===== src/rtl/low_frequency_square_wave_generator_pkg.sv =====
// Shared definitions for the low-frequency square-wave generator.
//   sqgen_state_t  : top-level FSM states
//   SQGEN_*        : divider widths and the half-period dividend (1e6/2 us)
//   sqgen_bcd_legal: true when every BCD digit is 0..9 and the word is non-zero
package low_frequency_square_wave_generator_pkg;

   typedef enum logic [1:0] {
      ST_IDLE    = 2'd0,
      ST_BCD2BIN = 2'd1,
      ST_DIVIDE  = 2'd2,
      ST_RUN     = 2'd3
   } sqgen_state_t;

   localparam int SQGEN_Q_BITS   = 20;
   localparam int SQGEN_BIN_BITS = 14;
   // Half of one second in microseconds: half-period = 500_000 / f.
   localparam logic [SQGEN_Q_BITS-1:0] SQGEN_DIVIDEND = 20'd500_000;

   function automatic logic sqgen_bcd_legal(input logic [15:0] bcd);
      logic ok;
      ok = (bcd != 16'h0000);
      for (int d = 0; d < 4; d++) begin
         if (bcd[d*4 +: 4] > 4'd9) ok = 1'b0;
      end
      return ok;
   endfunction

endpackage


===== src/rtl/low_frequency_square_wave_generator_if.sv =====
// Control/status bundle of the square-wave generator.
//   start_i/bcd_i      : start pulse and 4-digit BCD frequency (driven by master)
//   ready_o/done_o/error_o/wave_o/edge_o/half_period_o : status and output
//                        wave (driven by the generator, slave side)
interface low_frequency_square_wave_generator_if;
   import low_frequency_square_wave_generator_pkg::*;

   logic                    start_i;
   logic [15:0]             bcd_i;
   logic                    ready_o;
   logic                    done_o;
   logic                    error_o;
   logic                    wave_o;
   logic                    edge_o;
   logic [SQGEN_Q_BITS-1:0] half_period_o;

   modport master (
      output start_i, bcd_i,
      input  ready_o, done_o, error_o, wave_o, edge_o, half_period_o
   );

   modport slave (
      input  start_i, bcd_i,
      output ready_o, done_o, error_o, wave_o, edge_o, half_period_o
   );

endinterface


===== src/rtl/low_frequency_square_wave_generator_period_divider.sv =====
// Restoring divider, one quotient bit per cycle, DIVIDEND_W iterations.
//   clk_i, reset_i : clock, synchronous active-high reset
//   start_i        : loads dividend_i/divisor_i; iteration starts next cycle
//   dividend_i     : numerator (DIVIDEND_W bits)
//   divisor_i      : denominator (DIVISOR_W bits), must be non-zero
//   done_o         : high during the final iteration cycle
//   quot_o         : quotient as it will be after the current iteration;
//                    holds the final truncated quotient while done_o is high
// done_o/quot_o are exposed a cycle early so the caller can register the
// result on the same edge as the last iteration, keeping its latency exact.
module period_divider #(
   parameter int DIVIDEND_W = 20,
   parameter int DIVISOR_W  = 14
) (
   input  logic                  clk_i,
   input  logic                  reset_i,
   input  logic                  start_i,
   input  logic [DIVIDEND_W-1:0] dividend_i,
   input  logic [DIVISOR_W-1:0]  divisor_i,
   output logic                  done_o,
   output logic [DIVIDEND_W-1:0] quot_o
);

   localparam int CNT_W = (DIVIDEND_W > 1) ? $clog2(DIVIDEND_W) : 1;

   logic [DIVIDEND_W-1:0] quot_q, quot_nxt;
   logic [DIVISOR_W-1:0]  rem_q, rem_nxt, div_q;
   logic [DIVISOR_W:0]    rem_sh;
   logic [CNT_W-1:0]      cnt_q;
   logic                  busy_q;
   logic                  take;

   // Quotient register doubles as the dividend shift register: its MSB
   // feeds the partial remainder and the new quotient bit enters at the LSB.
   always_comb begin
      rem_sh   = {rem_q, quot_q[DIVIDEND_W-1]};
      take     = (rem_sh >= {1'b0, div_q});
      rem_nxt  = take ? DIVISOR_W'(rem_sh - {1'b0, div_q}) : rem_sh[DIVISOR_W-1:0];
      quot_nxt = {quot_q[DIVIDEND_W-2:0], take};
   end

   assign done_o = busy_q && (cnt_q == CNT_W'(DIVIDEND_W-1));
   assign quot_o = quot_nxt;

   always_ff @(posedge clk_i) begin
      if (reset_i) begin
         busy_q <= 1'b0;
         cnt_q  <= '0;
         quot_q <= '0;
         rem_q  <= '0;
         div_q  <= '0;
      end else if (start_i) begin
         busy_q <= 1'b1;
         cnt_q  <= '0;
         quot_q <= dividend_i;
         rem_q  <= '0;
         div_q  <= divisor_i;
      end else if (busy_q) begin
         quot_q <= quot_nxt;
         rem_q  <= rem_nxt;
         cnt_q  <= cnt_q + CNT_W'(1);
         if (done_o) busy_q <= 1'b0;
      end
   end

endmodule


===== src/rtl/low_frequency_square_wave_generator.sv =====
// Programmable 1..9999 Hz square-wave source.
//   clk_i   : system clock (CLK_FREQ_HZ, integer multiple of 1 MHz)
//   reset_i : synchronous active-high reset
//   bus     : slave side of low_frequency_square_wave_generator_if
//             (start_i/bcd_i in; ready_o, done_o, error_o, wave_o, edge_o,
//             half_period_o out, all registered)
// A start validates the BCD word, converts it to binary over 4 cycles,
// divides 500_000 by it over 20 cycles and then toggles wave_o every
// half_period_o microseconds.
module low_frequency_square_wave_generator
   import low_frequency_square_wave_generator_pkg::*;
#(
   parameter int CLK_FREQ_HZ = 100_000_000
) (
   input  logic clk_i,
   input  logic reset_i,
   low_frequency_square_wave_generator_if.slave bus
);

   localparam int CLKS_PER_US = CLK_FREQ_HZ / 1_000_000;
   localparam int PRESC_W     = (CLKS_PER_US > 1) ? $clog2(CLKS_PER_US) : 1;

   sqgen_state_t              state_q;
   logic [15:0]               bcd_q;
   logic [1:0]                dig_q;
   logic [SQGEN_BIN_BITS-1:0] bin_q, bin_nxt;
   logic [PRESC_W-1:0]        presc_q;
   logic [SQGEN_Q_BITS-1:0]   us_q, half_q, div_quot;
   logic                      ready_q, done_q, error_q, wave_q, edge_q;
   logic                      div_start, div_done;

   // Digits are consumed from the top nibble of a left-shifting copy.
   assign bin_nxt   = bin_q * SQGEN_BIN_BITS'(10) + SQGEN_BIN_BITS'(bcd_q[15:12]);
   // The divider loads the fully converted value on the last BCD2BIN edge.
   assign div_start = (state_q == ST_BCD2BIN) && (dig_q == 2'd3);

   period_divider #(
      .DIVIDEND_W (SQGEN_Q_BITS),
      .DIVISOR_W  (SQGEN_BIN_BITS)
   ) u_div (
      .clk_i      (clk_i),
      .reset_i    (reset_i),
      .start_i    (div_start),
      .dividend_i (SQGEN_DIVIDEND),
      .divisor_i  (bin_nxt),
      .done_o     (div_done),
      .quot_o     (div_quot)
   );

   always_ff @(posedge clk_i) begin
      if (reset_i) begin
         state_q <= ST_IDLE;
         bcd_q   <= '0;
         dig_q   <= '0;
         bin_q   <= '0;
         presc_q <= '0;
         us_q    <= '0;
         half_q  <= '0;
         ready_q <= 1'b1;
         done_q  <= 1'b0;
         error_q <= 1'b0;
         wave_q  <= 1'b0;
         edge_q  <= 1'b0;
      end else begin
         done_q <= 1'b0;
         edge_q <= 1'b0;
         if (bus.start_i && (state_q == ST_IDLE || state_q == ST_RUN)) begin
            // A (re)start always silences the output and clears timing.
            wave_q  <= 1'b0;
            presc_q <= '0;
            us_q    <= '0;
            if (!sqgen_bcd_legal(bus.bcd_i)) begin
               error_q <= 1'b1;
               ready_q <= 1'b1;
               state_q <= ST_IDLE;
            end else begin
               error_q <= 1'b0;
               ready_q <= 1'b0;
               bcd_q   <= bus.bcd_i;
               bin_q   <= '0;
               dig_q   <= '0;
               state_q <= ST_BCD2BIN;
            end
         end else begin
            case (state_q)
               ST_IDLE: wave_q <= 1'b0;
               ST_BCD2BIN: begin
                  bin_q <= bin_nxt;
                  bcd_q <= {bcd_q[11:0], 4'h0};
                  dig_q <= dig_q + 2'd1;
                  if (dig_q == 2'd3) state_q <= ST_DIVIDE;
               end
               ST_DIVIDE: begin
                  if (div_done) begin
                     half_q  <= div_quot;
                     wave_q  <= 1'b1;
                     edge_q  <= 1'b1;
                     done_q  <= 1'b1;
                     ready_q <= 1'b1;
                     presc_q <= '0;
                     us_q    <= '0;
                     state_q <= ST_RUN;
                  end
               end
               ST_RUN: begin
                  if (presc_q == PRESC_W'(CLKS_PER_US - 1)) begin
                     presc_q <= '0;
                     // Toggle on the tick that completes the half-period.
                     if ((us_q + SQGEN_Q_BITS'(1)) == half_q) begin
                        us_q   <= '0;
                        wave_q <= ~wave_q;
                        edge_q <= ~wave_q;
                     end else begin
                        us_q <= us_q + SQGEN_Q_BITS'(1);
                     end
                  end else begin
                     presc_q <= presc_q + PRESC_W'(1);
                  end
               end
               default: state_q <= ST_IDLE;
            endcase
         end
      end
   end

   assign bus.ready_o       = ready_q;
   assign bus.done_o        = done_q;
   assign bus.error_o       = error_q;
   assign bus.wave_o        = wave_q;
   assign bus.edge_o        = edge_q;
   assign bus.half_period_o = half_q;

endmodule


===== src/flat_wrapper.sv =====
// flat-port wrapper written by rule: the top's interface ports become plain ports
module low_frequency_square_wave_generator_flat import low_frequency_square_wave_generator_pkg::*;
#(
   parameter int CLK_FREQ_HZ = 100_000_000
)
  (clk_i, reset_i, bus_start_i, bus_bcd_i, bus_ready_o, bus_done_o, bus_error_o, bus_wave_o, bus_edge_o, bus_half_period_o);
  low_frequency_square_wave_generator_if bus_i ();
  input  logic clk_i;
  input  logic reset_i;
  input wire logic [$bits(bus_i.start_i)-1:0] bus_start_i;
  input wire logic [$bits(bus_i.bcd_i)-1:0] bus_bcd_i;
  output wire logic [$bits(bus_i.ready_o)-1:0] bus_ready_o;
  output wire logic [$bits(bus_i.done_o)-1:0] bus_done_o;
  output wire logic [$bits(bus_i.error_o)-1:0] bus_error_o;
  output wire logic [$bits(bus_i.wave_o)-1:0] bus_wave_o;
  output wire logic [$bits(bus_i.edge_o)-1:0] bus_edge_o;
  output wire logic [$bits(bus_i.half_period_o)-1:0] bus_half_period_o;
  assign bus_i.start_i = bus_start_i;
  assign bus_i.bcd_i = bus_bcd_i;
  assign bus_ready_o = bus_i.ready_o;
  assign bus_done_o = bus_i.done_o;
  assign bus_error_o = bus_i.error_o;
  assign bus_wave_o = bus_i.wave_o;
  assign bus_edge_o = bus_i.edge_o;
  assign bus_half_period_o = bus_i.half_period_o;
  low_frequency_square_wave_generator #(.CLK_FREQ_HZ(CLK_FREQ_HZ)) u_core (.clk_i(clk_i), .reset_i(reset_i), .bus(bus_i));
endmodule

===== config.mk =====
export PLATFORM = ihp-sg13g2
export DESIGN_NAME = low_frequency_square_wave_generator_flat
export DESIGN_NICKNAME = d
export VERILOG_FILES = /design/src/rtl/low_frequency_square_wave_generator_pkg.sv /design/src/rtl/low_frequency_square_wave_generator_if.sv /design/src/rtl/low_frequency_square_wave_generator_period_divider.sv /design/src/rtl/low_frequency_square_wave_generator.sv /design/src/flat_wrapper.sv
export SDC_FILE = /design/constraint.sdc
export NUM_CORES = 1
export LEC_CHECK = 0
export ABC_AREA = 1
export BUFFER_PORTS_ARGS = -buffer_cell sg13g2_buf_4
export CORE_MARGIN = 24
export CORE_UTILIZATION = 50
export CTS_CLUSTER_DIAMETER = 60
export DETAILED_ROUTE_END_ITERATION = 12
export PLACE_DENSITY = 0.7
export SKIP_CTS_REPAIR_TIMING = 1
export SLEW_MARGIN = 10
export SYNTH_ARGS = -nofsm -noshare
export SYNTH_HDL_FRONTEND = slang
export SYNTH_SLANG_ARGS = --single-unit

===== constraint.sdc =====
create_clock -name clk_i -period 2.2 [get_ports clk_i]
set_input_delay 0.44 -clock clk_i [delete_from_list [all_inputs] [get_ports clk_i]]
set_output_delay 0.44 -clock clk_i [all_outputs]
set_load 0.005 [all_outputs]

Yosys cells after proc, flatten, opt, wreduce, memory -nomap -nowiden:

Cells that the tools add are included.

* flip-flop bits (word level): 140

* $mul: 1
* bitwise gates (word level): 3
* muxes and demuxes: 44
* add/subtract/negate cells: 6
* eq/ne operators: 13
* order comparisons: 5
* reduce and logical (&&, ||, !) cells: 23

Operators with widths (count)
* $mux 20: 3
* $mux 14: 4
* $mux 16: 3
* $pmux 20 s2: 1
* $mux 19: 2
* $add 20x1->20 const B: 1
* $eq 20x20->1: 1
* $mux 1: 19
* $gt 4x4->1 const B: 4
* $reduce_bool 16->1: 1
* $ge 15x14->1: 1
* $add 14x4->14: 1
* $mul 14x3->13 const B: 1
* $mux 7: 2
* $pmux 7 s2: 1
* $sub 14x14->14: 1
* $mux 2: 6
* $reduce_bool 2->1: 5
* $reduce_and 3->1: 3
* $add 7x1->7 const B: 1
* $eq 7x7->1 const B: 1
* $eq 2x2->1 const B: 3
* $ne 2x2->1 const B: 3
* $reduce_and 2->1: 3
* 18 further kinds: 24

Longest topological paths before layout:

Gate-level depths: netlist (run 1).

* depth after elaboration: 9
* depth in mapped cells: 25
* depth with buffers taken out: 25

Cells and area by module:

From an unflattened synthesis (run 1), not the netlist that was laid out.

* cells, all modules: 1030
* area total of the unflattened synthesis: 14601.3 sq um

By module, submodules not included
* low_frequency_square_wave_generator: seq. area each 4164.0 sq um, times used 1, area an instance 8966.2 sq um, cells an instance 631
* period_divider: seq. area each 2645.4 sq um, times used 1, area an instance 5635.1 sq um, cells an instance 399

Least setup slack after synthesis (run 1):

No wires, ideal clock.

* path type: register to register
* from: reg u_core.us_q[0]
* to: reg u_core.wave_q (netlist: u_core.bus.wave_o)
* arrival time: 1.934 ns
* buffers on the path: 3
* path slack: 0.147 ns
* cell stages (with the launch flop): 19
* cells stage by stage: dfrbpq_1 > buf_8 > nand3_1 > buf_4 > nor3_2 > nand4_1 > nor3_2 > nand4_1 > buf_4 > nor2_2 > nand3_1 > xor2_1 > xnor2_1 > nor3_2 > nand3_1 > nand2_2 > nand2_2 > nand2b_2 > nor2b_2

* cells in the longest elaborated chain, start to end: 4

RTL lines
* from (decl): line low_frequency_square_wave_generator.sv:28 `logic [SQGEN_Q_BITS-1:0] us_q, half_q, div_quot;`
* from (signal assigned): line low_frequency_square_wave_generator.sv:114 `us_q <= us_q + SQGEN_Q_BITS'(1);`
* $add 20x1->20: line low_frequency_square_wave_generator.sv:109 `if ((us_q + SQGEN_Q_BITS'(1)) == half_q) begin`
* $eq 20x20->1: line low_frequency_square_wave_generator.sv:109
* $ne 2x2->1 (no line)
* $reduce_and 4->1 (no line)
* to (signal assigned): line low_frequency_square_wave_generator.sv:111 `wave_q <= ~wave_q;`
* to (decl): line low_frequency_square_wave_generator.sv:29 `logic ready_q, done_q, error_q, wave_q, edge_q;`

No other way between the ends.
A chain may end at the register's enable or synchronous reset.

Final worst setup path (run 1):

* from: reg u_core.us_q[2]
* to: reg u_core.wave_q (netlist: u_core.bus.wave_o)

Same word-level chain as after synthesis.

==> metrics, run 1 <==
depth of the most critical reg-to-reg path 20; Critical Path RT 2450 ps; core box area ~0.028 mm^2; total gr overflow 0; fin crit period approximately 2400 ps; placed cell area 0.0161 mm^2; Arr. time, crit path 2650 ps; ys flop type dfrbpq_1; fmax ~0.42 GHz; commonest cells after routing, fill and taps aside 183 x nand2_1, 139 x tiehi, 137 x dfrbpq_1, 113 x o21ai_1, 112 x a21oi_1; clock-pin slew on the worst setup and hold paths 20 ps; Ys Warns 1; Non-Filler Instances 1320; DRT Wirelength 24900 um; Yosys reg bits 139; VDD IR max 11.8 mV; status finished, violations left; cell taking the most area after synthesis dfrbpq_1; DPL Wire Length 18100 um; Remaining DRCs 0; Clock Path Buffers 3; CP Class flop to flop; start point of the critical path u_core.us_q[2]$_SDFFE_PP0P_; FF-to-FF End u_core.bus.wave_o$_SDFFE_PP0P_; top cell type's share of synthesized area 47.5%; die width 217 um; nets 1330; Hold/Removal Path Class input pin to flop; max-cap violation count 0; Synth Cell Area 0.0143 mm^2; Final Slew Violations 0; area of the multi-input gates 0.00660 mm^2; I/O Buffers 43; Setup crit start kind flop; final setup fails 22; Setup crit end u_core.bus.wave_o$_SDFFE_PP0P_; Die ar. 0.0473 mm^2; WL/cell 18.8 um; largest net degree at the start of global routing 17; max-fanout violation count 1; Layout Skew 8.25 ps; htree depth 5; Metal4 wire length 556 um; filler instances 1456; Hold Vio Cnt, Final 0; register area share after synthesis 47.5%; Leak 724 nW; most common cell after layout, fill and taps aside nand2_1; CP Max Fanout 4; Starting DRT DRC Count 304; library cells used by synthesis 32; ranking of synthesized cells by area dfrbpq_1 47%, nand2_1 10%, o21ai_1 7.1%, a21oi_1 7.1%, xnor2_1 3.9%; Final Util about 65%; vias per cell 5.29; register cell area after layout 0.00681 mm^2; initial antenna violation count 0; ant diodes 0; TritonCTS clock tree built; Mean Syn Cell Area 14.2 um^2; power per cell area 369 mW/mm^2; Slew @ Worst Pin 413 ps; Detail Route Antenna Nets 0; I/O pin count 44; reg2reg setup slack -200 ps; first-pass iteration count of the detailed router 4; CTS root buffer buf_8; Final Cell Area 0.0182 mm^2; Synth Instances 1013; global-route wire length before repair 39600 um; fraction of layout cells with a size suffix above 1 10.8%; relative slew slack 83.5%; row cnt 44; placed cell count 1212; Clock Latency Late Sink 370 ps; RSZ-0062 raised after global routing true; gpl congestion 0.515; Tcrit/Tclk final 109%; final setup margin -200 ps; vias in the first global route 6890; CTS Sinks 139; via count ~7000; crit end category flop; tap cells 0; FF-to-FF Start u_core.us_q[2]$_SDFFE_PP0P_; Inserted Clock Buffers 49; failing checks fanout limit, setup timing; GRT Overall Usage roughly 7%; Metal2 wire length 13500 um; Metal3 Wirelength 10700 um; die span in y about 220 um; initial core utilization 51.0%; Syn-to-layout area delta 26.7%; Power Total 6.71 mW
## worst min path at each step
stage	from	cells after the start	end	slack (ps)
finish	reset_i	2	u_core.u_div.busy_q$_SDFF_PP0_	240
global route	reset_i	2	u_core.u_div.busy_q$_SDFF_PP0_	220
CTS	reset_i	2	u_core.u_div.busy_q$_SDFF_PP0_	220
detailed placement	u_core.bcd_q[3]$_SDFFE_PP0P_	2	u_core.bcd_q[3]$_SDFFE_PP0P_	280
global placement	u_core.us_q[8]$_SDFFE_PP0P_	2	u_core.us_q[8]$_SDFFE_PP0P_	280
floorplan	u_core.bcd_q[0]$_SDFFE_PP0P_	2	u_core.bcd_q[0]$_SDFFE_PP0P_	270
## state kept, by name (all words and copies together), names as in the netlist, 2 cells and up
name / cells
u_core.dig_q: 2
u_core.u_div.cnt_q: 5
u_core.bcd_q: 16
u_core.bin_q: 13
u_core.u_div.quot_q: 20
u_core.bus.half_period_o: 20
u_core.presc_q: 7
u_core.u_div.rem_q: 14
u_core.state_q: 2
u_core.us_q: 20
u_core.u_div.div_q: 14
## kinds of logic after synthesis
| logic type | after synthesis | share of synthesized area (%) |
|---|---|---|
| other | 1 | 0.0506 |
| XOR/XNOR | 65 | 6.58 |
| buffers and inverters | 154 | 7.01 |
| AO/OA/AOI/OAI | 242 | 15.6 |
| AND/OR/NAND/NOR | 412 | 23.3 |
| flip-flops | 139 | 47.5 |
## synthesized netlist by cell type, types with 2 or more instances
library cell  number
or2_1              3
buf_1             47
nand4_1            7
xnor2_1           39
buf_2              2
a21oi_1          112
nor3_2             5
nor2_1            66
nor3_1            11
nand2_1          200
nand3_1           43
a22oi_1           14
nand3b_1           2
nor4_1             6
nor2_2             2
inv_1             99
xor2_1            26
buf_4              2
o21ai_1          113
dfrbpq_1         139
buf_8              3
nand2_2            5
nor2b_1           25
nand2b_1          34
## critical path: stages (launching register included)
cell      delay [ps]
dfrbpq_1         180
nand3_1          100
buf_1            100
nor3_2           160
nand4_1          240
nor3_2           150
nand4_1          120
buf_2            120
nor3_2           120
nand3_1          150
nor2_2           110
nand3_1          150
nand2_2           70
nand2_2           50
nand2_2           30
nand3_1           90
nand2_2           80
buf_1             90
nand2_2           60
nand2b_2          40
nor2b_2           90
## metal layers
metal	track usage (%)	part of all wire (%)	vias up
Metal4	0	2.2	4
Metal1	-	-	3878
Metal3	11.0	43	104
Metal5	0	0.10	-
Metal2	17.1	54	2991
## cell type report
class                           instances  area share, %
Tie cell                              139           5.55
Clock buffer                           49           8.28
Multi-Input combinational cell        719           36.3
Clock inverter                         11          0.329
Timing Repair Buffer                  163           9.07
Sequential cell                       139           37.5
Inverter                              100           3.00
## through the flow
stage               setup TNS (ps)  setup WS (ps)  hold slack (ps)
floorplan                        0            147              266
global placement                 0           35.8              281
detailed placement            -184          -27.6              282
CTS                           -526          -72.2              221
global route                 -7570           -368              220
finish                       -3490           -200              243
## where the power goes
part,total [mW],switching [mW],internal (mW)
Clock,3.09,0.922,2.17
Sequential,3.46,0.0100,3.45
Combinational,0.159,0.106,0.0527
Total,6.71,1.04,5.67
Note: power is estimated with default switching activity, not from simulation.
==> inputs of run 2 (changes only) <==
PLACE_DENSITY = 0.72   (was 0.7)
==> metrics, run 2 (same netlist as run 1, synthesis figures left out) <==
status finished, violations left; failing checks fanout limit, setup timing; Syn-to-layout area delta 24.8%; placed cell count 1217 (+0.41%); TritonCTS clock tree built; Arr. time, crit path 2500 ps (-150 ps); htree depth 5 (unchanged); placed cell area 0.0161 mm^2 (+0.21%); reg2reg setup slack -60 ps (+140 ps); worst hold path stage count 3 (+1); depth of the most critical reg-to-reg path 19 (-5.0%); hold worst-path end u_core.bcd_q[0]$_SDFFE_PP0P_; final setup fails 7 (-68%); I/O Buffers 43 (unchanged); final setup margin -63.1 ps (+137 ps); Layout Skew 5.56 ps (-2.69 ps); Slew @ Worst Pin 398 ps (-14.6 ps); crit end category flop; Final Cell Area 0.0179 mm^2 (-1.5%); ant diodes 0 (unchanged); Die ar. 0.0473 mm^2 (unchanged); via count 6816 (-2.3%); CTS Sinks 139 (unchanged); nets 1302 (-2.1%); Power Total 6.69 mW (-0.38%); Remaining DRCs 0 (unchanged); clock-pin slew on the worst setup and hold paths 30 ps (about the same); FF-to-FF End u_core.bus.wave_o$_SDFFE_PP0P_; initial antenna violation count 0 (unchanged); die span in y 217 um (unchanged); tap cells 0 (unchanged); Setup crit start kind flop; slowest CP cell dfrbpq_1; vias in the first global route 6832 (-0.84%); GRT Overall Usage 6.91% (+0.051 points); core box area 0.0281 mm^2 (unchanged); total gr overflow 0 (unchanged); Hold Vio Cnt, Final 0 (unchanged); fraction of layout cells with a size suffix above 1 10.1% (-0.70 points); Critical Path Most Common Cell nand2_2; DPL Wire Length 18600 um (+3.1%); Final Util 63.7% (-0.99 points); relative slew slack 84.1% (+0.58 points); CTS root buffer buf_8; global-route wire length before repair 39800 um (+0.73%); crit-path cells nand3_1 -> nor3_2 -> nand4_1 -> nor3_2 -> nand4_1 -> buf_4 -> nor3_2 -> nand3_1 -> nor2_2 -> nand3_1 -> nand2_2 -> nand2_2 -> nand2_2 -> nand3_1 -> nand2_2 -> buf_2 -> nand2_2 -> nand2b_2 -> nor2b_2; Detail Route Antenna Nets 0 (unchanged); Tcrit/Tclk final 103% (-6.2 points); Crit path max-delay family simple AND/OR/NAND/NOR gates; Non-Filler Instances 1292 (-2.1%); initial core utilization 51.0% (unchanged); die width 217 um (unchanged); DRT Wirelength 24400 um (-2.1%); HP Start bus_bcd_i[0]; Inserted Clock Buffers 49 (unchanged); power per cell area 374 mW/mm^2 (+1.2%); VDD IR max 9.83 mV (-17%); Final Slew Violations 0 (unchanged); Hold/Removal Path Class input pin to flop; commonest cells after routing, fill and taps aside 191 x nand2_1, 139 x tiehi, 138 x dfrbpq_1, 113 x o21ai_1, 112 x a21oi_1; I/O pin count 44 (unchanged); fin crit period 2260 ps (-137 ps); FF-to-FF Start u_core.us_q[0]$_SDFFE_PP0P_; Starting DRT DRC Count 296 (-2.6%); fmax 0.442 GHz (+6.1%); Clock Latency Late Sink 370 ps (about the same); worst hold slack 253 ps (+9.72 ps); first-pass iteration count of the detailed router 4 (unchanged); Clock Path Buffers 3 (unchanged); row cnt 44 (unchanged); filler instances 1450 (-0.41%); largest net degree at the start of global routing 17 (unchanged); Leak 740 nW (+2.3%); vias per cell 5.28 (-0.19%); Setup TNS Final -169 ps (+3320 ps); WL/cell 18.8 um (about the same); CP Class flop to flop; gpl congestion 0.528 (+2.4%); worst path bufs/invs 2 (-1); Setup WS pre-CTS -12.9 ps (+14.7 ps); Worst path max stage delay 180 ps (-60 ps); max-cap violation count 0 (unchanged); start point of the critical path u_core.us_q[0]$_SDFFE_PP0P_; most common cell after layout, fill and taps aside nand2_1; RSZ-0062 raised after global routing true; max-fanout violation count 1 (unchanged); Critical Path RT 2440 ps (about the same); CP Max Fanout 5 (+1)
-- run 2: cell count changes in the layout (fill, tap and decap cells not counted), sizes merged --
cell	before	now
buf	212	184
-- run 2: layer usage --
metal	vias up	track usage (%)	routed length, um
Metal3	91	11.0	10500
Metal5	-	0	0
Metal1	3812	-	-
Metal4	0	0	387
Metal2	2913	17.3	13500
-- run 2: power breakdown --
part	switching (mW)	internal [mW]
Combinational	0.105	0.0516
Clock	0.899	2.17
Sequential	0.0101	3.45
Total	1.01	5.67
-- run 2: worst max path at each step --
stage,depth (start not counted),slack [ps],end
final,19,-60,u_core.bus.wave_o$_SDFFE_PP0P_
after global routing,19,-250,u_core.bus.wave_o$_SDFFE_PP0P_
after CTS,18,-30,u_core.us_q[0]$_SDFFE_PP0P_
after detailed placement,18,-10,u_core.us_q[0]$_SDFFE_PP0P_
after global placement,24,60,u_core.us_q[1]$_SDFFE_PP0P_
after floorplan,18,150,u_core.bus.wave_o$_SDFFE_PP0P_
-- run 2: layout make-up --
| class | count | area [um^2] | share of cell area, % |
|---|---|---|---|
| flip-flops and latches | 139 | 6810 | 38.1 |
| clock inverters | 11 | 59.9 | 0.335 |
| repair buffers | 135 | 1400 | 7.82 |
| tie cells | 139 | 1010 | 5.64 |
| clock buffers | 49 | 1500 | 8.40 |
| multi-input cells | 719 | 6570 | 36.7 |
| inverters | 100 | 546 | 3.05 |
-- run 2: worst reg2reg max path: cells and delay by family, from the launching register on --
| kind | cells | stage delay, ps |
|---|---|---|
| and+or+nand+nor | 17 | 1760 |
| buffers and inverters | 2 | 210 |
| DFF | 1 | 180 |
==> inputs of run 3 (changes only) <==
SETUP_SLACK_MARGIN = 0.3   (was default)
==> metrics, run 3 (same netlist as run 1, synthesis figures left out) <==
final setup margin -72.5 ps (-9.38 ps); worst hold path stage count 3 (unchanged); die width 217 um (unchanged); CP Class flop to flop; largest net degree at the start of global routing 17 (unchanged); htree depth 5 (unchanged); crit-path cells nand3_1 -> nor3_2 -> nand4_1 -> nor3_2 -> nand4_1 -> buf_2 -> nor3_2 -> nand3_1 -> nor2_2 -> nand3_1 -> buf_1 -> nand3_1 -> nand2_1 -> nand3_1 -> nand2_2 -> buf_8 -> buf_16 -> o21ai_1; Layout Skew 5.55 ps (-0.00757 ps); core box area 0.0281 mm^2 (unchanged); status finished, violations left; global-route wire length before repair 39400 um (-1.0%); Detail Route Antenna Nets 0 (unchanged); ant diodes 0 (unchanged); I/O Buffers 43 (unchanged); start point of the critical path u_core.us_q[0]$_SDFFE_PP0P_; Hold/Removal Path Class input pin to flop; placed cell count 1210 (-0.58%); Non-Filler Instances 1305 (+1.0%); CP Max Fanout 8 (+3); Leak 727 nW (-1.8%); relative slew slack 87.2% (+3.1 points); Critical Path Most Common Cell nand3_1; first-pass iteration count of the detailed router 5 (+1); TritonCTS clock tree built; HP Start bus_bcd_i[0]; fin crit period 2270 ps (+9.38 ps); filler instances 1436 (-0.97%); I/O pin count 44 (unchanged); via count 6960 (+2.1%); FF-to-FF Start u_core.us_q[0]$_SDFFE_PP0P_; Arr. time, crit path 2500 ps (about the same); DRT Wirelength 24900 um (+2.1%); Clock Latency Late Sink 370 ps (about the same); crit end category flop; Starting DRT DRC Count 260 (-12%); vias per cell 5.33 (+1.1%); Inserted Clock Buffers 49 (unchanged); commonest cells after routing, fill and taps aside 175 x nand2_1, 139 x tiehi, 133 x dfrbpq_1, 113 x o21ai_1, 109 x inv_1; Clock Path Buffers 3 (unchanged); Final Slew Violations 0 (unchanged); GRT Overall Usage 6.82% (-0.083 points); fmax 0.440 GHz (-0.41%); DPL Wire Length 18400 um (-1.3%); clock-pin slew on the worst setup and hold paths 20 ps (about the same); total gr overflow 0 (unchanged); depth of the most critical reg-to-reg path 18 (-1); nets 1315 (+1.0%); Metal2 wire length 13900 um (+3.0%); max-fanout violation count 1 (unchanged); Metal4 wire length 575 um (+49%); Slew @ Worst Pin 321 ps (-76.8 ps); slowest CP cell nand4_1; failing checks fanout limit, setup timing; Remaining DRCs 0 (unchanged); Tcrit/Tclk final 103% (+0.43 points); initial core utilization 51.0% (unchanged); Metal3 Wirelength 10400 um (-0.69%); Setup crit start kind flop; fraction of layout cells with a size suffix above 1 13.1% (+3.0 points); CTS root buffer buf_8; WL/cell 19.1 um (+1.1%); die span in y 217 um (unchanged); tap cells 0 (unchanged); VDD IR max 4.45 mV (-55%); Die ar. 0.0473 mm^2 (unchanged); power per cell area 368 mW/mm^2 (-1.6%); Critical Path RT 2420 ps (-20 ps); vias in the first global route 6808 (-0.35%); Worst path max stage delay 200 ps (+20 ps); Syn-to-layout area delta 26.8%; max-cap violation count 0 (unchanged); initial antenna violation count 0 (unchanged); Hold Vio Cnt, Final 0 (unchanged); final setup fails 21 (+14); RSZ-0062 raised after global routing true; CTS Sinks 139 (unchanged); most common cell after layout, fill and taps aside nand2_1; gpl congestion 0.530 (+0.38%); row cnt 44 (unchanged); worst hold slack 258 ps (+4.87 ps)
==> run 3: cell types whose count changed in the layout (fill, tap and decap cells not counted), sizes merged <==
cell / change
buf: +13
==> run 3: metal layers <==
metal,part of all wire (%),vias to the layer above,global-route usage [%]
Metal5,0,-,0
Metal4,2.3,0,0
Metal3,42,117,10.8
Metal2,56,2991,17.2
Metal1,-,3852,-
==> run 3: stage by stage <==
| stage | cell area (um^2) | setup WS (ps) | setup TNS [ps] | utilization (%) | total power, mW |
|---|---|---|---|---|---|
| final | 18200 | -72.5 | -626 | 64.7 | 6.69 |
| after global routing | 18200 | -298 | -5310 | 64.7 | 6.85 |
| after CTS | 17600 | -36.0 | -152 | 62.7 | 6.71 |
| after detailed placement | 16000 | -21.4 | -68.7 | 57.1 | 3.64 |
| after global placement | 16000 | 33.0 | 0 | 57.1 | 3.64 |
| after floorplan | 15300 | 147 | 0 | - | 3.58 |
==> run 3: layout make-up <==
type / instances / area (um^2) / share of cell area [%]
Clock buffer: 49 / 1500 / 8.27
Sequential cell: 139 / 6820 / 37.5
Clock inverter: 11 / 59.9 / 0.329
Tie cell: 139 / 1010 / 5.55
Inverter: 100 / 548 / 3.01
Multi-Input combinational cell: 719 / 6710 / 36.9
Timing Repair Buffer: 148 / 1540 / 8.45
==> run 3: final timing paths <==
check	endpoint	slack, ps
max reg2reg	u_core.us_q[4]$_SDFFE_PP0P_	-70
min	u_core.bcd_q[0]$_SDFFE_PP0P_	260
max	u_core.us_q[4]$_SDFFE_PP0P_	-70
min reg2reg	u_core.bus.half_period_o[6]$_SDFFE_PP0P_	290
==> run 3: critical path, delay by kind of cell, from the launching register on <==
kind                   cells  cell delay (ps)
buffers and inverters      4              410
AO/OA/AOI/OAI              1              110
flip-flops                 1              190
AND/OR/NAND/NOR           13             1430
==> run 3: where the power goes <==
group          switching, mW  total, mW  internal (mW)
Combinational          0.106      0.158         0.0522
Clock                  0.897       3.06           2.17
Sequential            0.0103       3.46           3.45
Total                   1.01       6.69           5.67
